<file path="src/rtl/clock_ui_pkg.sv">
// Shared encodings and default timing for the alarm-clock user interface.
package clock_ui_pkg;

  typedef enum logic [2:0] {
    RUN     = 3'd0,
    SET_HR  = 3'd1,
    SET_MIN = 3'd2,
    AL_HR   = 3'd3,
    AL_MIN  = 3'd4
  } mode_t;

  typedef enum logic [1:0] {
    OS_IDLE  = 2'd0,
    OS_PULSE = 2'd1,
    OS_HELD  = 2'd2
  } oneshot_t;

  localparam int DEF_HOLD_CYCLES    = 50_000_000;
  localparam int DEF_REPEAT_CYCLES  = 12_500_000;
  localparam int DEF_TIMEOUT_CYCLES = 500_000_000;

  // Successor of a mode when the mode button is pressed; stray codes fall back to RUN.
  function automatic mode_t next_mode(input mode_t cur);
    mode_t nxt;
    nxt = RUN;
    case (cur)
      RUN:     nxt = SET_HR;
      SET_HR:  nxt = SET_MIN;
      SET_MIN: nxt = AL_HR;
      AL_HR:   nxt = AL_MIN;
      default: nxt = RUN;
    endcase
    return nxt;
  endfunction

endpackage

</file>
<file path="src/rtl/btn_pulse.sv">
// Rising-edge one-shot: a single one-cycle pulse per press, however long the button is held.
module btn_pulse
  import clock_ui_pkg::*;
(
  input  logic clk,
  input  logic rst,
  input  logic btn,
  output logic pulse
);

  oneshot_t state;

  // Pulse on the first sampled high, then wait in HELD until the button is released.
  always_ff @(posedge clk or posedge rst) begin
    if (rst) begin
      state <= OS_IDLE;
      pulse <= 1'b0;
    end else begin
      pulse <= 1'b0;
      case (state)
        OS_IDLE: begin
          if (btn) begin
            state <= OS_PULSE;
            pulse <= 1'b1;
          end
        end
        OS_PULSE: state <= btn ? OS_HELD : OS_IDLE;
        OS_HELD:  if (!btn) state <= OS_IDLE;
        default:  state <= OS_IDLE;
      endcase
    end
  end

endmodule

</file>
<file path="src/rtl/clock_mode_ctrl.sv">
// Alarm-clock UI controller: mode FSM, field increment pulses, auto-repeat and edit timeout.
module clock_mode_ctrl
  import clock_ui_pkg::*;
#(
  parameter int HOLD_CYCLES    = DEF_HOLD_CYCLES,
  parameter int REPEAT_CYCLES  = DEF_REPEAT_CYCLES,
  parameter int TIMEOUT_CYCLES = DEF_TIMEOUT_CYCLES
) (
  input  logic       clk,
  input  logic       rst,
  input  logic       btn_mode,
  input  logic       btn_inc,
  input  logic       btn_alarm,
  output logic [2:0] mode,
  output logic       inc_hr,
  output logic       inc_min,
  output logic       inc_al_hr,
  output logic       inc_al_min,
  output logic       clock_run,
  output logic       alarm_en
);

  localparam int HW = $clog2(HOLD_CYCLES + 1);
  localparam int RW = $clog2(REPEAT_CYCLES + 1);
  localparam int IW = $clog2(TIMEOUT_CYCLES + 1);

  localparam logic [HW-1:0] HOLD_MAX  = HW'(HOLD_CYCLES);
  localparam logic [RW-1:0] REP_MAX   = RW'(REPEAT_CYCLES);
  localparam logic [RW-1:0] REP_ONE   = RW'(1);
  localparam logic [IW-1:0] IDLE_LAST = IW'(TIMEOUT_CYCLES - 1);

  mode_t         state;
  mode_t         nxt_state;
  logic          mode_pulse;
  logic          inc_pulse;
  logic          alarm_pulse;
  logic [HW-1:0] hold_cnt;
  logic [RW-1:0] rep_cnt;
  logic [IW-1:0] idle_cnt;
  logic          in_set;
  logic          timeout;
  logic          state_change;
  logic          rep_fire;
  logic          edit_fire;
  logic          hold_clr;
  logic          idle_clr;

  btn_pulse u_mode_pulse (
    .clk   (clk),
    .rst   (rst),
    .btn   (btn_mode),
    .pulse (mode_pulse)
  );

  btn_pulse u_inc_pulse (
    .clk   (clk),
    .rst   (rst),
    .btn   (btn_inc),
    .pulse (inc_pulse)
  );

  btn_pulse u_alarm_pulse (
    .clk   (clk),
    .rst   (rst),
    .btn   (btn_alarm),
    .pulse (alarm_pulse)
  );

  assign in_set = (state == SET_HR) || (state == SET_MIN) ||
                  (state == AL_HR)  || (state == AL_MIN);

  assign timeout = in_set && (idle_cnt == IDLE_LAST);

  assign rep_fire = in_set && btn_inc && (hold_cnt == HOLD_MAX) &&
                    ((rep_cnt == '0) || (rep_cnt == REP_MAX));

  assign state_change = (nxt_state != state);

  assign edit_fire = (inc_pulse || rep_fire) && in_set && !state_change;

  assign hold_clr = !btn_inc || !in_set || state_change || inc_pulse;

  assign idle_clr = state_change || !in_set || mode_pulse || inc_pulse ||
                    alarm_pulse || rep_fire;

  assign mode = state;

  // Mode button wins over timeout; RUN and any stray code settle back to RUN.
  always_comb begin
    nxt_state = state;
    if (mode_pulse) begin
      nxt_state = next_mode(state);
    end else if (timeout || !in_set) begin
      nxt_state = RUN;
    end
  end

  // Mode register plus registered field pulses, run enable and alarm arm flag.
  always_ff @(posedge clk or posedge rst) begin
    if (rst) begin
      state      <= RUN;
      inc_hr     <= 1'b0;
      inc_min    <= 1'b0;
      inc_al_hr  <= 1'b0;
      inc_al_min <= 1'b0;
      clock_run  <= 1'b1;
      alarm_en   <= 1'b0;
    end else begin
      state      <= nxt_state;
      inc_hr     <= edit_fire && (state == SET_HR);
      inc_min    <= edit_fire && (state == SET_MIN);
      inc_al_hr  <= edit_fire && (state == AL_HR);
      inc_al_min <= edit_fire && (state == AL_MIN);
      clock_run  <= !((nxt_state == SET_HR) || (nxt_state == SET_MIN));
      alarm_en   <= alarm_en ^ alarm_pulse;
    end
  end

  // Hold timer restarts at the press pulse, so the first repeat lands HOLD_CYCLES+1 after it.
  always_ff @(posedge clk or posedge rst) begin
    if (rst) begin
      hold_cnt <= '0;
    end else if (hold_clr) begin
      hold_cnt <= '0;
    end else if (hold_cnt != HOLD_MAX) begin
      hold_cnt <= hold_cnt + 1'b1;
    end
  end

  // Repeat spacing counter; zero means the first repeat has not fired yet.
  always_ff @(posedge clk or posedge rst) begin
    if (rst) begin
      rep_cnt <= '0;
    end else if (hold_clr) begin
      rep_cnt <= '0;
    end else if (rep_fire) begin
      rep_cnt <= REP_ONE;
    end else if ((rep_cnt != '0) && (rep_cnt != REP_MAX)) begin
      rep_cnt <= rep_cnt + 1'b1;
    end
  end

  // Inactivity counter for set modes; any button activity or mode entry restarts it.
  always_ff @(posedge clk or posedge rst) begin
    if (rst) begin
      idle_cnt <= '0;
    end else if (idle_clr) begin
      idle_cnt <= '0;
    end else begin
      idle_cnt <= idle_cnt + 1'b1;
    end
  end

endmodule

</file>
<file path="config.mk">
export PLATFORM = ihp-sg13g2
export DESIGN_NAME = clock_mode_ctrl
export DESIGN_NICKNAME = d
export VERILOG_FILES = /design/src/rtl/clock_ui_pkg.sv /design/src/rtl/btn_pulse.sv /design/src/rtl/clock_mode_ctrl.sv
export SDC_FILE = /design/constraint.sdc
export NUM_CORES = 1
export LEC_CHECK = 0
export BUFFER_PORTS_ARGS = -buffer_cell sg13g2_buf_2
export CAP_MARGIN = 0
export CELL_PAD_IN_SITES_DETAIL_PLACEMENT = 0
export CELL_PAD_IN_SITES_GLOBAL_PLACEMENT = 1
export CORE_MARGIN = 24
export CORE_UTILIZATION = 46
export CTS_CLUSTER_SIZE = 8
export DETAILED_ROUTE_END_ITERATION = 8
export PLACE_DENSITY_LB_ADDON = 0.1
export SLEW_MARGIN = 20
export SYNTH_ARGS = -nofsm -noshare
export SYNTH_HDL_FRONTEND = slang
export SYNTH_SLANG_ARGS = --single-unit
export TNS_END_PERCENT = 100
</file>
<file path="constraint.sdc">
create_clock -name clk -period 1.8 [get_ports clk]
set_input_delay 0.09 -clock clk [delete_from_list [all_inputs] [get_ports clk]]
set_output_delay 0.09 -clock clk [all_outputs]
set_load 0.05 [all_outputs]
</file>
<file path="ihp-sg13g2_excerpts/config.mk">
# Excerpt of ihp-sg13g2/config.mk
# The design's config.mk overrides what is set with ?=.
export DONT_USE_CELLS += \
sg13g2_lgcp_1 \
sg13g2_sighold \
sg13g2_slgcp_1 \
sg13g2_dfrbp_2
export CORE_MARGIN ?= 17.5
export PLACE_DENSITY ?= 0.65
export MIN_ROUTING_LAYER    ?= Metal2
export MAX_ROUTING_LAYER    ?= Metal5
</file>
<file path="ihp-sg13g2_excerpts/tech.lef">
# Excerpt of ihp-sg13g2/lef/sg13g2_tech.lef
LAYER Metal1
  TYPE ROUTING ;
  DIRECTION HORIZONTAL ;
  PITCH 0.42 ;
  WIDTH 0.16 ;
END Metal1
LAYER Metal2
  TYPE ROUTING ;
  DIRECTION VERTICAL ;
  PITCH 0.48 ;
  WIDTH 0.20 ;
END Metal2
LAYER Metal3
  TYPE ROUTING ;
  DIRECTION HORIZONTAL ;
  PITCH 0.42 ;
  WIDTH 0.20 ;
END Metal3
LAYER Metal4
  TYPE ROUTING ;
  DIRECTION VERTICAL ;
  PITCH 0.48 ;
  WIDTH 0.20 ;
END Metal4
LAYER Metal5
  TYPE ROUTING ;
  DIRECTION HORIZONTAL ;
  PITCH 0.42 ;
  WIDTH 0.20 ;
END Metal5
# Excerpt of ihp-sg13g2/lef/sg13g2_stdcell.lef
SITE CoreSite
  CLASS CORE ;
  SIZE 0.48 BY 3.78 ;
END CoreSite
</file>
<file path="ihp-sg13g2_excerpts/setRC.tcl">
# Excerpt of ihp-sg13g2/setRC.tcl
# Resistance in kohm and capacitance in pF, per um of wire. Final timing uses extracted values instead.
set_layer_rc -layer Metal2 -resistance 2.53519E-03 -capacitance 1.69121E-04
set_layer_rc -layer Metal3 -resistance 1.54329E-03 -capacitance 1.82832E-04
set_layer_rc -layer Metal4 -resistance 6.31424E-04 -capacitance 1.66454E-04
set_layer_rc -layer Metal5 -resistance 6.84051E-04 -capacitance 8.57431E-05
set_wire_rc -signal -resistance 2.07259E-03 -capacitance 1.73072E-04
set_wire_rc -clock -resistance 2.48603E-03 -capacitance 1.44812E-04
</file>
<file path="ihp-sg13g2_excerpts/cells.lib">
/* Parts of the Liberty data used for synthesis and timing (excerpt, values as in the source). It
   holds, for a selection of cell families, the type with the most instances after synthesis of the
   first run. Some cells of the worst setup path after synthesis of the first run are included.
   Delay tables are given for some arcs of that path. Of an arc's conditions, only those that set
   its delay on the path are kept. Further tables are examples, with their first few index points
   only. Other cells, attributes and tables are omitted. */
/* ihp-sg13g2/lib/sg13g2_stdcell_typ_1p20V_25C.lib */
library (sg13g2_stdcell_typ_1p20V_25C) {
  delay_model : table_lookup;
  capacitive_load_unit (1,pf);
  leakage_power_unit : "1pW";
  time_unit : "1ns";
  voltage_unit : "1V";
  nom_temperature : 25;
  nom_voltage : 1.2;
  operating_conditions (sg13g2_stdcell_typ_1p20V_25C) {
    process : 1;
    temperature : 25;
    voltage : 1.2;
  }
  lu_table_template (TIMING_DELAY_7x7ds1) {
    variable_1 : input_net_transition;
    variable_2 : total_output_net_capacitance;
  }
  power_lut_template (passive_POWER_7x1ds1) {
    variable_1 : input_transition_time;
  }
  cell (sg13g2_a21o_1) {
    area : 12.7008;
    pin (X) {
      direction : "output";
      function : "((A1*A2)+B1)";
      max_capacitance : 0.3;
      timing () {
        related_pin : "A1";
        timing_sense : positive_unate;
        timing_type : combinational;
        when : "!B1";
        cell_rise (TIMING_DELAY_7x7ds1) {
          index_1 ("0.0186, 0.0966, 0.174, 0.3294, 0.6408, 1.263, 2.5074");
          index_2 ("0.001, 0.0234, 0.039, 0.0648, 0.108, 0.18, 0.3");
          values ( \
            "0.0807687, 0.15146, 0.195473, 0.267231, 0.386899, 0.586296, 0.918436", \
            "0.116643, 0.187459, 0.231451, 0.303439, 0.423359, 0.623019, 0.954578", \
            "0.142067, 0.214006, 0.258032, 0.330026, 0.450148, 0.649615, 0.981533", \
            "0.179515, 0.252822, 0.297045, 0.368987, 0.488854, 0.688005, 1.02054", \
            "0.23237, 0.310828, 0.354629, 0.426105, 0.545922, 0.745166, 1.07728", \
            "0.304206, 0.395567, 0.439475, 0.510596, 0.629839, 0.829268, 1.1608", \
            "0.396364, 0.507762, 0.554141, 0.625639, 0.74573, 0.944857, 1.27636" \
          );
        }
      }
    }
    pin (A1) {
      direction : "input";
      capacitance : 0.00271758;
      rise_capacitance : 0.00270998;
      fall_capacitance : 0.00272519;
    }
    pin (A2) {
      direction : "input";
      capacitance : 0.00280734;
      rise_capacitance : 0.00285139;
      fall_capacitance : 0.00276328;
    }
    pin (B1) {
      direction : "input";
      capacitance : 0.00263163;
      rise_capacitance : 0.00269596;
      fall_capacitance : 0.00256731;
    }
  }
  cell (sg13g2_and2_1) {
    area : 9.072;
    cell_leakage_power : 137.61;
    pin (X) {
      direction : "output";
      function : "(A*B)";
      max_capacitance : 0.3;
    }
    pin (A) {
      direction : "input";
      capacitance : 0.00254256;
      rise_capacitance : 0.00254437;
      fall_capacitance : 0.00254074;
    }
    pin (B) {
      direction : "input";
      capacitance : 0.00253612;
      rise_capacitance : 0.0025895;
      fall_capacitance : 0.00248274;
    }
  }
  cell (sg13g2_dfrbpq_1) {
    area : 48.9888;
    cell_leakage_power : 510.516;
    pin (Q) {
      direction : "output";
      function : "IQ";
      max_capacitance : 0.3;
    }
    pin (CLK) {
      direction : "input";
      capacitance : 0.00276968;
      rise_capacitance : 0.00296935;
      fall_capacitance : 0.00253673;
      internal_power () {
        rise_power (passive_POWER_7x1ds1) {
          index_1 ("0.0186, 0.0966");
          values ( \
            "0.0110468, 0.0106605" \
          );
        }
      }
    }
    pin (D) {
      direction : "input";
      capacitance : 0.00141962;
      rise_capacitance : 0.00140953;
      fall_capacitance : 0.00142972;
    }
    pin (RESET_B) {
      direction : "input";
      capacitance : 0.00508666;
      rise_capacitance : 0.00509659;
      fall_capacitance : 0.00507838;
    }
    ff (IQ,IQN) {
      clear : "RESET_B'";
      clocked_on : "CLK";
      next_state : "D";
    }
  }
  cell (sg13g2_nand3_1) {
    area : 9.072;
    pin (Y) {
      direction : "output";
      function : "!(A*B*C)";
      max_capacitance : 0.3;
      timing () {
        related_pin : "C";
        timing_sense : negative_unate;
        timing_type : combinational;
        cell_fall (TIMING_DELAY_7x7ds1) {
          index_1 ("0.0186, 0.0966, 0.174, 0.3294, 0.6408, 1.263, 2.5074");
          index_2 ("0.001, 0.0234, 0.039, 0.0648, 0.108, 0.18, 0.3");
          values ( \
            "0.0571511, 0.192513, 0.285443, 0.439264, 0.696317, 1.12471, 1.839", \
            "0.0828929, 0.223763, 0.317191, 0.471129, 0.728545, 1.15743, 1.87152", \
            "0.099889, 0.250183, 0.344842, 0.499122, 0.756678, 1.18554, 1.8998", \
            "0.123249, 0.295429, 0.395541, 0.55316, 0.811579, 1.24064, 1.95658", \
            "0.153729, 0.37037, 0.482429, 0.65214, 0.919915, 1.35218, 2.06685", \
            "0.191117, 0.4857, 0.621321, 0.817591, 1.11162, 1.56554, 2.29138", \
            "0.248953, 0.650458, 0.832689, 1.07665, 1.42319, 1.93123, 2.70611" \
          );
        }
      }
    }
    pin (A) {
      direction : "input";
      capacitance : 0.00287977;
      rise_capacitance : 0.00291574;
      fall_capacitance : 0.0028438;
    }
    pin (B) {
      direction : "input";
      capacitance : 0.00300949;
      rise_capacitance : 0.00311491;
      fall_capacitance : 0.00290407;
    }
    pin (C) {
      direction : "input";
      capacitance : 0.00297917;
      rise_capacitance : 0.00310025;
      fall_capacitance : 0.00285809;
    }
  }
  cell (sg13g2_nor2_1) {
    area : 7.2576;
    cell_leakage_power : 82.9235;
    pin (Y) {
      direction : "output";
      function : "!(A+B)";
      max_capacitance : 0.3;
    }
    pin (A) {
      direction : "input";
      capacitance : 0.00304068;
      rise_capacitance : 0.00301218;
      fall_capacitance : 0.00306918;
    }
    pin (B) {
      direction : "input";
      capacitance : 0.00291906;
      rise_capacitance : 0.00299277;
      fall_capacitance : 0.00284534;
    }
  }
  cell (sg13g2_xor2_1) {
    area : 14.5152;
    cell_leakage_power : 184.817;
    pin (X) {
      direction : "output";
      function : "(A^B)";
      max_capacitance : 0.3;
    }
    pin (A) {
      direction : "input";
      capacitance : 0.00574527;
      rise_capacitance : 0.00581365;
      fall_capacitance : 0.00567688;
    }
    pin (B) {
      direction : "input";
      capacitance : 0.00513561;
      rise_capacitance : 0.00521677;
      fall_capacitance : 0.00505445;
    }
  }
}
</file>
; ---- The excerpt's cells in the synthesized netlist of the first run
[synth_cell_usage]
columns = cell_type, count, area_um2
row1 = dfrbpq_1, 97, 4751.9
row2 = nor2_1, 44, 319.3
row3 = xor2_1, 41, 595.1
row4 = and2_1, 32, 290.3
row5 = nand3_1, 26, 235.9
row6 = a21o_1, 1, 12.7
row7 = other types (25), 244, 2708.9
row8 = total, 485, 8914.1

; ---- Slew, load and delay along the worst setup path after synthesis of the first run
; OpenSTA, ideal clock, no wires.
[synth_launch]
path_type = flip-flop to flip-flop
launch_clock_arrival_ns = 0.0000
[synth_arcs]
columns = cell_type, pins, edge_in_out, input_slew_ns, fanout, load_pF, cell_delay_ns, t_out_ns
row1 = dfrbpq_1, CLK->Q, rise->rise, 0.0000, 2, 0.0673, 0.3347, 0.3347
row2 = buf_16, A->X, rise->rise, 0.2792, 9, 0.0242, 0.1470, 0.4818
row3 = or3_1, A->X, rise->rise, 0.0326, 2, 0.0062, 0.0876, 0.5694
row4 = nand3_1, C->Y, rise->fall, 0.0377, 3, 0.0107, 0.1227, 0.6921
row5 = nor4_2, A->Y, fall->rise, 0.1167, 3, 0.0086, 0.1869, 0.8790
row6 = a21o_1, A1->X, rise->rise, 0.1478, 2, 0.0065, 0.1511, 1.0301
row7 = buf_4, A->X, rise->rise, 0.0447, 10, 0.0354, 0.1131, 1.1432
row8 = buf_8, A->X, rise->rise, 0.0526, 10, 0.0297, 0.0837, 1.2268
row9 = nor3_1, A->Y, rise->fall, 0.0297, 1, 0.0014, 0.0333, 1.2601
[synth_capture]
t_arrival_ns = 1.2601
required_time_ns = 1.6755
setup_slack_ns = 0.4154

==> results_dict.tcl, run 1 <==
set metrics [dict create \
    outcome "complete, but fails checks" \
    violations "max-fanout violations" \
    syn-num-nets 490 \
    p_total_w 0.00568 \
    die_h_um 187 \
    synth-seq-cells 97 \
    cts_resized 0 \
    ys_seq_area_share_pct 53.3 \
    initial_core_util_pct 47.1 \
    crit_arrival_ps 1670 \
    post_dp_cell_area_um2 8990 \
    holdBufCountCts 3 \
    yosys-top-cells-area "dfrbpq_1 (53%), xor2_1 (6.7%), xnor2_1 (6.2%)" \
    setup_tns_ps 0 \
    grt-ovfl-total 0 \
    grtUsageTotal_pct 5.11 \
    crit_fanout 8 \
    pre_cts_ws_ps 303 \
    row_count 36 \
    multi_input_area_um2 3690 \
    diodes 0 \
    cts_root_buffer "buf_8" \
    layout_common_cells "dfrbpq_1 (97), nor2_1 (44), nor3_1 (42), xor2_1 (41), xnor2_1 (38)" \
    setup_viol 0 \
    synth_top_area_share_pct 53.3 \
    cts_setup_buffers 0 \
    antenna_found_initial 0 \
    ir_drop_v 0.00560 \
    nNetsFinal 537 \
    hold_path_class "input pin to async pin" \
    wl_metal2_um 6910 \
    relSlewSlack_pct 88.3 \
    dieArea_um2 35000 \
    dr.pass1.iters 4 \
    final_common_cell "dfrbpq_1" \
    maxCapViolCount 0 \
    required_ps 1980 \
    cts.htree.levels 4 \
    skew_ps 14.6 \
    layout-drive-gt1-share_pct 8.62 \
    drt_iter0_drc 180 \
    final_util_pct 52.1 \
    clock_path_buffers 2 \
    fin_crit_sh_pct 82.6 \
    synth_cell_types 31 \
    synth_top_area_cell "dfrbpq_1" \
    grt_pass1_vias 3602 \
    syn_area_um2 8910 \
    cts_tree "built" \
    grt_pass1_wl_um 21500 \
    cp-end-kind "flop" \
    dr_wl_metal4_um 129 \
    vias 3404 \
    rsz0062_at_grt "no" \
    worst_slack_ps 313 \
    cp-start-kind "flop" \
    grt_start_max_net_pins 17 \
    final.fill_count 1069 \
    drv_fanout 1 \
    cts_buffers 17 \
    fp.coreArea_um2 18900 \
    yosysWarnings 1 \
    vias_per_cell 6.25 \
    dr_wl_metal3_um 5710 \
    wirelength_um 12700 \
    portBuffers 13 \
    place.gp.congestion 0.450 \
    worst_pin_slew_ps 293 \
    clk_latency_ps 300 \
    final_max_slew_viol_count 0 \
    worstSetupPathType "flop to flop" \
    antenna_left 0 \
    route.detailed.drc 0 \
    leakage_nw 617 \
    clk_pin_slew_ps 30 \
    fin_area_um2 9870 \
    top_layer "Metal4" \
    nWellTaps 0 \
    ios 14 \
    syn_avg_cell_area_um2 18.4 \
    syn_to_final_growth_pct 10.7 \
    syn_inst 485 \
    hpwl_um 9240 \
    regArea_um2 4750 \
    max_freq_ghz 0.673 \
    die_x_um 187 \
    powerDensity_nw_per_um2 576 \
    min_period_ps 1490 \
    hold_viol_final 0 \
    cts_num_sinks 97 \
    wire_per_inst_um 23.4 \
]
==> layout make-up <==
class,instances,area share (%)
Multi-Input combinational cell,343,37.4
Clock buffer,17,7.59
Clock inverter,15,0.828
Inverter,14,0.791
Timing Repair Buffer,59,5.24
Sequential cell,97,48.2
==> power by group <==
part           total, W  internal [W]  switching (W)
logic          0.000532      0.000188       0.000343
clock network   0.00202       0.00136       0.000666
registers       0.00313       0.00307      0.0000625
==> sequential cells by signal, summed over array words and instances (netlist names) <==
| register | flops |
|---|---|
| u_alarm_pulse.state | 2 |
| inc_min | 1 |
| u_inc_pulse.state | 2 |
| rep_cnt | 24 |
| hold_cnt | 26 |
| clock_run | 1 |
| inc_al_hr | 1 |
| u_inc_pulse.pulse | 1 |
| u_mode_pulse.state | 2 |
| u_alarm_pulse.pulse | 1 |
| mode | 3 |
| alarm_en | 1 |
| inc_al_min | 1 |
| inc_hr | 1 |
| u_mode_pulse.pulse | 1 |
| idle_cnt | 29 |
==> cell usage after synthesis <==
master     n
buf_1     10
nand3_1   26
dfrbpq_1  97
a21oi_2    1
nor3_1    42
and3_1     3
nand2_1   26
nor3_2     3
o21ai_1    4
nor4_1    14
nor2_1    44
and2_1    32
a21o_1     1
nor2b_1    2
nand2b_1   5
or4_1      1
buf_16     2
buf_4      6
nand4_1   26
nand3b_1   3
or3_1      4
nor4_2     2
a21oi_1    5
and3_2     3
and4_1    15
xor2_1    41
buf_2     11
xnor2_1   38
buf_8      2
a221oi_1   2
inv_1     14
==> through the flow <==
step                hold slack (ps)  std cells
floorplan                       197        485
finish                         59.9        545
global placement                260        510
CTS                            60.8        545
global route                   55.2        545
detailed placement              260        510
==> kinds of logic after synthesis <==
kind of cell              synth area share [%]
xor gates and xnor gates                  12.9
and+or+nand+nor                           27.0
buffers and inverters                     5.31
DFF                                       53.3
AOI/OAI and AO/OA                         1.55
==> metal layers <==
layer   global-route usage, %  vias up
Metal2                   12.8     1528
Metal3                   8.12       31
Metal1                      -     1845
Metal5                      0        -
Metal4                 0.0499        0
==> worst paths after layout <==
kind / from / end / slack (ps) / cells after the start
worst max-delay path: hold_cnt[7] / idle_cnt[10] / 310 / 7
worst min register to register: alarm_en / alarm_en / 270 / 1
worst min-delay path: rst / rep_cnt[19] / 60 / 2
min in group clk: alarm_en / alarm_en / 270 / 1
worst max register to register: hold_cnt[7] / idle_cnt[10] / 310 / 7
max in group asynchronous: rst / hold_cnt[5] / 1120 / 5
==> critical path, stage by stage (launching register included) <==
cell and delay [ps]:
dfrbpq_1 230, and4_1 180, nand4_1 220, nor4_2 180
a21o_1 210, buf_2 150, buf_4 140, nor3_1 50
Note: power is estimated with default switching activity, not from simulation.
==> run 2, diff against run 1 <==
--- a/config.mk
+++ b/config.mk
@@ -5,12 +5,13 @@
 export SDC_FILE = /design/constraint.sdc
 export NUM_CORES = 1
 export LEC_CHECK = 0
+export ABC_AREA = 1
 export BUFFER_PORTS_ARGS = -buffer_cell sg13g2_buf_2
 export CAP_MARGIN = 0
 export CELL_PAD_IN_SITES_DETAIL_PLACEMENT = 0
 export CELL_PAD_IN_SITES_GLOBAL_PLACEMENT = 1
 export CORE_MARGIN = 24
-export CORE_UTILIZATION = 46
+export CORE_UTILIZATION = 49
 export CTS_CLUSTER_SIZE = 8
 export DETAILED_ROUTE_END_ITERATION = 8
 export PLACE_DENSITY_LB_ADDON = 0.1
==> constraint.sdc (replaced) <==
create_clock -name clk -period 1.4 [get_ports clk]
set_input_delay 0.07 -clock clk [delete_from_list [all_inputs] [get_ports clk]]
set_output_delay 0.07 -clock clk [all_outputs]
set_load 0.05 [all_outputs]
==> run 2 against run 1 <==
Net effect: the run ends with max-fanout violations, negative setup slack unresolved; synthesized cell count rose by 2.7%; sequential power rose by 27%; via count rose by 23%; non-clock buffer count rose by 198; final cell count rose by 43%; maximum frequency fell by 19%; setup slack got worse by 760 ps; cell area rose by 18%; total power rose by 21%; critical endpoint is now hold_cnt[24].
==> results_dict.tcl, run 2 <==
set metrics [dict create \
    relSlewSlack_pct 89.7 \
    power.internal_w 0.00543 \
    pre_cts_ws_ps -446 \
    grt_pass1_wl_um 25300 \
    regArea_um2 4770 \
    portBuffers 13 \
    max_freq_ghz 0.542 \
    diodes 0 \
    wl_metal2_um 9340 \
    synth_top_area_cell "dfrbpq_1" \
    violations "max-fanout violations, negative setup slack" \
    grtUsageTotal_pct 6.77 \
    dr_wl_metal3_um 5930 \
    place.gp.congestion 0.462 \
    crit_top_cell "nand2_2" \
    final_cells 782 \
    yosysWarnings 1 \
    powerDensity_nw_per_um2 589 \
    leakage_nw 338 \
    skew_ps 4.11 \
    synthXorXnorAreaFrac_pct 0.539 \
    multi_input_area_um2 3580 \
    synth_top_area_share_pct 58.8 \
    worst_pin_slew_ps 259 \
    dr.pass1.iters 4 \
    crit_chain "nand2_2 > nor2b_2 > nand2_2 > nor2b_2 > nand2_2 > nor2_2 > nand2_2 > nor2b_2 > nand2_2 > nor2b_2 > nand2_2 > nor2b_2 > nand2_2 > nor2b_2 > nand3_1 > nor2_2 > nand2_2 > inv_2 > nand3_1 > nor2b_1 > nor3_2" \
    yosys-top-cells-area "dfrbpq_1 (59%), nor3_1 (8.9%), nor2_1 (7.6%)" \
    syn_to_final_growth_pct 44.5 \
    worstSetupStartpoint "hold_cnt[1]" \
    ys_seq_area_share_pct 58.8 \
    wirelength_um 15500 \
    vias_per_cell 5.37 \
    grt_start_max_net_pins 17 \
    synthTopCellsByCount "dfrbpq_1 (97), nor2_1 (85), nor3_1 (79)" \
    drv_fanout 1 \
    die_x_um 176 \
    top_register "idle_cnt" \
    clock_path_buffers 2 \
    muxShareOfSynthArea_pct 0 \
    post_dp_cell_area_um2 9680 \
    power_switching_w 0.00144 \
    reg2reg_from "hold_cnt[1]" \
    outcome "complete, but fails checks" \
    max_stage_delay_ps 190 \
    nNetsFinal 774 \
    yosys.area_share.simple_pct 32.3 \
    dieArea_um2 31100 \
    rsz0062_at_grt "yes" \
    ys.flop_type "dfrbpq_1" \
    crit_fanout 3 \
    nWellTaps 0 \
    ios 14 \
    dpl.cell_count 666 \
    r2r_end "hold_cnt[24]" \
    syn_inst 498 \
    synth-seq-cells 97 \
    ff2ff_setup_slack_ps -440 \
    layout-drive-gt1-share_pct 30.6 \
    cts_tree "built" \
    setup_viol 85 \
    cts.htree.levels 4 \
    layout_common_cells "buf_1 (203), dfrbpq_1 (88), nor3_2 (72), inv_1 (71), nor2_1 (67)" \
    p_comb_share_pct 18.4 \
    antenna_found_initial 0 \
    fin_area_um2 11700 \
    antenna_left 0 \
    synth.most_common_cell "dfrbpq_1" \
    min_period_ps 1840 \
    synth_cell_types 25 \
    cp-start-kind "flop" \
    hold_viol_final 0 \
    cp-end-kind "flop" \
    setup_tns_ps -21650 \
    row_count 33 \
    syn_area_um2 8080 \
    cts_root_buffer "buf_4" \
    required_ps 1620 \
    vias 4197 \
    cts_num_sinks 97 \
    ff2ff_path_depth 21 \
    worstSetupPathType "flop to flop" \
    worst_slack_ps -444 \
    p_total_w 0.00687 \
    clk_pin_slew_ps 40 \
    crit_path_top_delay_cell "dfrbpq_1" \
    pwr-share-clk_pct 23.5 \
    crit_arrival_ps 2070 \
    fp.coreArea_um2 16000 \
    die_h_um 176 \
    initial_core_util_pct 50.5 \
    wire_per_inst_um 19.8 \
    critPathCapture "hold_cnt[24]" \
    largest_reg_flops 29 \
    grt_pass1_vias 4390 \
    top_regs "idle_cnt (29), hold_cnt (26), rep_cnt (24)" \
    fin_crit_sh_pct 132 \
    clk_latency_ps 340 \
    route.detailed.drc 0 \
    dr_wl_metal4_um 236 \
    syn-num-nets 503 \
    final.fill_count 741 \
    final_max_slew_viol_count 0 \
    grt-ovfl-total 0 \
    hpwl_um 9960 \
    final_common_cell "buf_1" \
    ir_drop_v 0.00778 \
    synth_comb_area_leader "simple AND/OR/NAND/NOR gates" \
    syn_avg_cell_area_um2 16.2 \
    maxCapViolCount 0 \
    hold_path_class "input pin to async pin" \
    cts_buffers 17 \
    seqPwrFrac_pct 58.1 \
    synth_compound_area_share_pct 2.85 \
    drt_iter0_drc 227 \
    swShare_pct 21.0 \
]
run 2: changes by cell type in the layout (fill, tap and decap cells not counted), sizes merged, moves of 5 or more:
| cell | before | now |
|---|---|---|
| a21oi | 6 | 16 |
| and2 | 32 | 2 |
| and3 | 6 | 1 |
| and4 | 15 | 0 |
| buf | 73 | 271 |
| inv | 29 | 89 |
| nand2 | 26 | 46 |
| nand3 | 26 | 17 |
| nand4 | 26 | 13 |
| nor2 | 44 | 89 |
| nor2b | 2 | 20 |
| nor3 | 45 | 85 |
| xnor2 | 38 | 0 |
| xor2 | 41 | 3 |
run 2: cell type report:
cell class                 count  share of cell area, %
sequential                    97                   40.9
multi-input combinational    322                   30.6
timing repair buffer         257                   20.6
inverter                      74                   3.86
clock buffer                  17                   3.36
clock inverter                15                  0.700
run 2: logic make-up after synthesis:
group,count (synthesis)
and+or+nand+nor,294
DFF,97
buffers and inverters,79
AOI/OAI and AO/OA,25
xor gates and xnor gates,3
run 2: routing by layer:
metal | global-route usage, % | vias up | part of all wire (%)
Metal1 | - | 2272 | -
Metal2 | 18.0 | 1864 | 60
Metal3 | 10.0 | 61 | 38
Metal4 | 0 | 0 | 1.5
Metal5 | 0 | - | 0
run 2: worst max-delay path, delay by kind of cell (launching register included):
kind	cells	cell delay [ps]
buffers and inverters	1	50
flip-flops	1	190
AND/OR/NAND/NOR	20	1500
run 2: worst min path at each step:
stage | startpoint | end | slack, ps | depth (start not counted)
finish | rst | u_mode_pulse.state[1] | 130 | 3
global route | rst | u_mode_pulse.state[1] | 130 | 3
CTS | rst | u_mode_pulse.state[0] | 130 | 3
detailed placement | btn_mode | u_mode_pulse.state[1] | 230 | 3
global placement | btn_mode | u_mode_pulse.state[1] | 230 | 3
floorplan | btn_alarm | u_alarm_pulse.state[1] | 160 | 2
run 2: what timing repair did:
action | in CTS | in global routing
hold buffers | 3 | 0
endpoints found under the setup margin | 83 | 86
hold endpoints to repair | 9 | 0
setup buffers | 91 | 24
pin swaps | 31 | 39
gates resized for setup | 50 | 101
run 2: power groups by stage:
stage / combinational [W] / clock [W] / sequential [W]
6_report: 0.00127 / 0.00162 / 0.00399
4_1_cts: 0.000987 / 0.00166 / 0.00399
5_1_grt: 0.00135 / 0.00177 / 0.00400
2_1_floorplan: 0.000455 / 0 / 0.00412
3_5_place_dp: 0.000935 / 0 / 0.00403
3_3_place_gp: 0.000924 / 0 / 0.00402
run 2: per-stage QoR:
| stage | hold WS (ps) | utilization (%) |
|---|---|---|
| after floorplan | 157 | - |
| after global placement | 229 | 60.5 |
| after detailed placement | 233 | 60.5 |
| after CTS | 132 | 69.0 |
| after global routing | 130 | 73.0 |
| final | 130 | 73.0 |
==> run 3, diff against run 2 <==
--- a/config.mk
+++ b/config.mk
@@ -14,7 +14,8 @@
 export CORE_UTILIZATION = 49
 export CTS_CLUSTER_SIZE = 8
 export DETAILED_ROUTE_END_ITERATION = 8
-export PLACE_DENSITY_LB_ADDON = 0.1
+export PLACE_DENSITY_LB_ADDON = 0.08
+export SKIP_CTS_REPAIR_TIMING = 1
 export SLEW_MARGIN = 20
 export SYNTH_ARGS = -nofsm -noshare
 export SYNTH_HDL_FRONTEND = slang
==> run 3 against run 2 <==
Net effect: the run still ends with max-fanout violations, negative setup slack unresolved; setup slack improved by 69 ps; wire length fell by 11%; final cell count fell by 6.0%; core utilization fell by 2.3 points; maximum frequency rose by 3.9%; critical path type unchanged; largest power group unchanged.
==> results_dict.tcl, run 3 (synthesis gave the netlist of run 2 again) <==
set metrics [dict create \
    layout-drive-gt1-share_pct 28.4 \
    power_switching_w 0.00143 \
    hold_slack_ps 272 \
    required_ps 1620 \
    grt_start_max_net_pins 17 \
    row_count 33 \
    clk_latency_ps 330 \
    cts_num_sinks 97 \
    ff2ff_path_depth 21 \
    powerDensity_nw_per_um2 612 \
    drt_iter0_drc 164 \
    pre_cts_ws_ps -408 \
    syn_to_final_growth_pct 40.0 \
    crit_arrival_ps 1990 \
    outcome "complete, but fails checks" \
    cts.htree.levels 4 \
    ff2ff_setup_slack_ps -370 \
    crit_fanout 2 \
    cp-start-kind "flop" \
    dr.pass1.iters 4 \
    leakage_nw 363 \
    clock_path_buffers 2 \
    ios 14 \
    seqPwrFrac_pct 57.6 \
    antenna_found_initial 0 \
    ir_drop_v 0.00689 \
    nWellTaps 0 \
    vias 3980 \
    pwr-share-clk_pct 23.1 \
    cts_root_buffer "buf_4" \
    grt_pass1_wl_um 22100 \
    die_x_um 176 \
    die_h_um 176 \
    swShare_pct 20.6 \
    maxCapViolCount 0 \
    wire_per_inst_um 18.8 \
    critical_path_buf_inv_count 1 \
    portBuffers 13 \
    drv_fanout 1 \
    cts_buffers 17 \
    max_stage_delay_ps 190 \
    fp.coreArea_um2 16000 \
    hold_depth 4 \
    setup_viol 83 \
    power.internal_w 0.00550 \
    final.fill_count 741 \
    crit_top_cell "nand2_2" \
    top_register "idle_cnt" \
    worstSetupPathType "flop to flop" \
    wirelength_um 13800 \
    grtUsageTotal_pct 5.94 \
    cp-end-kind "flop" \
    layout_common_cells "buf_1 (162), dfrbpq_1 (89), inv_1 (78), nor2_1 (76), nor3_2 (67)" \
    hpwl_um 9880 \
    r2r_end "rep_cnt[21]" \
    hold_end "u_alarm_pulse.state[1]" \
    initial_core_util_pct 50.5 \
    final_max_slew_viol_count 0 \
    final_common_cell "buf_1" \
    skew_ps 4.47 \
    hold_path_class "input pin to flop" \
    holdCritStartpoint "btn_alarm" \
    dieArea_um2 31100 \
    top_regs "idle_cnt (29), hold_cnt (26), rep_cnt (24)" \
    antenna_left 0 \
    relSlewSlack_pct 89.3 \
    grt-ovfl-total 0 \
    diodes 0 \
    max_freq_ghz 0.563 \
    vias_per_cell 5.41 \
    rsz0062_at_grt "yes" \
    crit_chain "nand2_2 > nor2_2 > nand2_2 > nor2b_2 > nand2_2 > nor2_2 > nand2_2 > nor2b_2 > nand2_2 > nor2b_2 > nand2_2 > nor2b_2 > nand2_2 > nor2b_2 > nand3_1 > inv_1 > nand2_2 > nor2b_2 > nand4_1 > nand2_1 > nor2_1" \
    path_delay_family "simple AND/OR/NAND/NOR gates" \
    grt_pass1_vias 3931 \
    violations "max-fanout violations, negative setup slack" \
    min_period_ps 1770 \
    route.detailed.drc 0 \
    worst_slack_ps -375 \
    worst_pin_slew_ps 267 \
    cts_tree "built" \
    reg2reg_from "rep_cnt[1]" \
    place.gp.congestion 0.466 \
    clk_pin_slew_ps 40 \
    hold_viol_final 0 \
    p_comb_share_pct 19.3 \
    largest_reg_flops 29 \
    fin_crit_sh_pct 127 \
    crit_path_top_delay_cell "dfrbpq_2" \
    nNetsFinal 727 \
    final_util_pct 70.7 \
]
-- run 3: cell types whose count changed in the layout (fill, tap and decap cells not counted), sizes merged --
cell | previous run | this run
buf | 271 | 223
dlygate4sd3 | 3 | 4
-- run 3: layout make-up --
class                           count  area (µm²)  share of cell area (%)
Clock buffer                       17         392                    3.47
Multi-Input combinational cell    322        3510                    31.0
Inverter                           74         434                    3.83
Timing Repair Buffer              210        2120                    18.8
Sequential cell                    97        4770                    42.1
Clock inverter                     15        81.6                   0.722
-- run 3: worst max path at each step --
stage | startpoint | end | slack [ps] | depth (start not counted)
after floorplan | idle_cnt[0] | idle_cnt[27] | -500 | 13
after global placement | rep_cnt[1] | rep_cnt[22] | -410 | 20
after detailed placement | rep_cnt[1] | rep_cnt[22] | -410 | 20
after CTS | rep_cnt[1] | rep_cnt[22] | -420 | 20
after global routing | rep_cnt[1] | rep_cnt[21] | -540 | 21
final | rep_cnt[1] | rep_cnt[21] | -370 | 21
-- run 3: power groups by stage --
stage	Sequential, W	Combinational, W	Clock, W
after floorplan	0.00412	0.000455	0
after global placement	0.00402	0.000912	0
after detailed placement	0.00403	0.000925	0
after CTS	0.00399	0.000926	0.00164
after global routing	0.00400	0.00143	0.00175
final	0.00399	0.00133	0.00160
-- run 3: metal layers --
layer | share of wire, % | track usage (%) | wire length, µm
Metal2 | 58 | 15.4 | 8040
Metal3 | 40 | 9.06 | 5540
Metal4 | 1.6 | 0 | 219
Metal5 | 0 | 0 | 0
-- run 3: stage by stage --
stage / cell area [µm²] / setup TNS [ps] / total power (W) / cells
2_1_floorplan: 8330 / -9830 / 0.00457 / 498
3_3_place_gp: 9670 / -19000 / 0.00494 / 668
3_5_place_dp: 9670 / -18480 / 0.00496 / 668
4_1_cts: 10100 / -19550 / 0.00655 / 700
5_1_grt: 11300 / -32030 / 0.00718 / 735
6_report: 11300 / -21220 / 0.00692 / 735
-- run 3: worst reg2reg max path: cells and delay by family (launching register included) --
family,cells,stage delay [ps]
simple gates,20,1370
buf+inv,1,90
flops,1,190
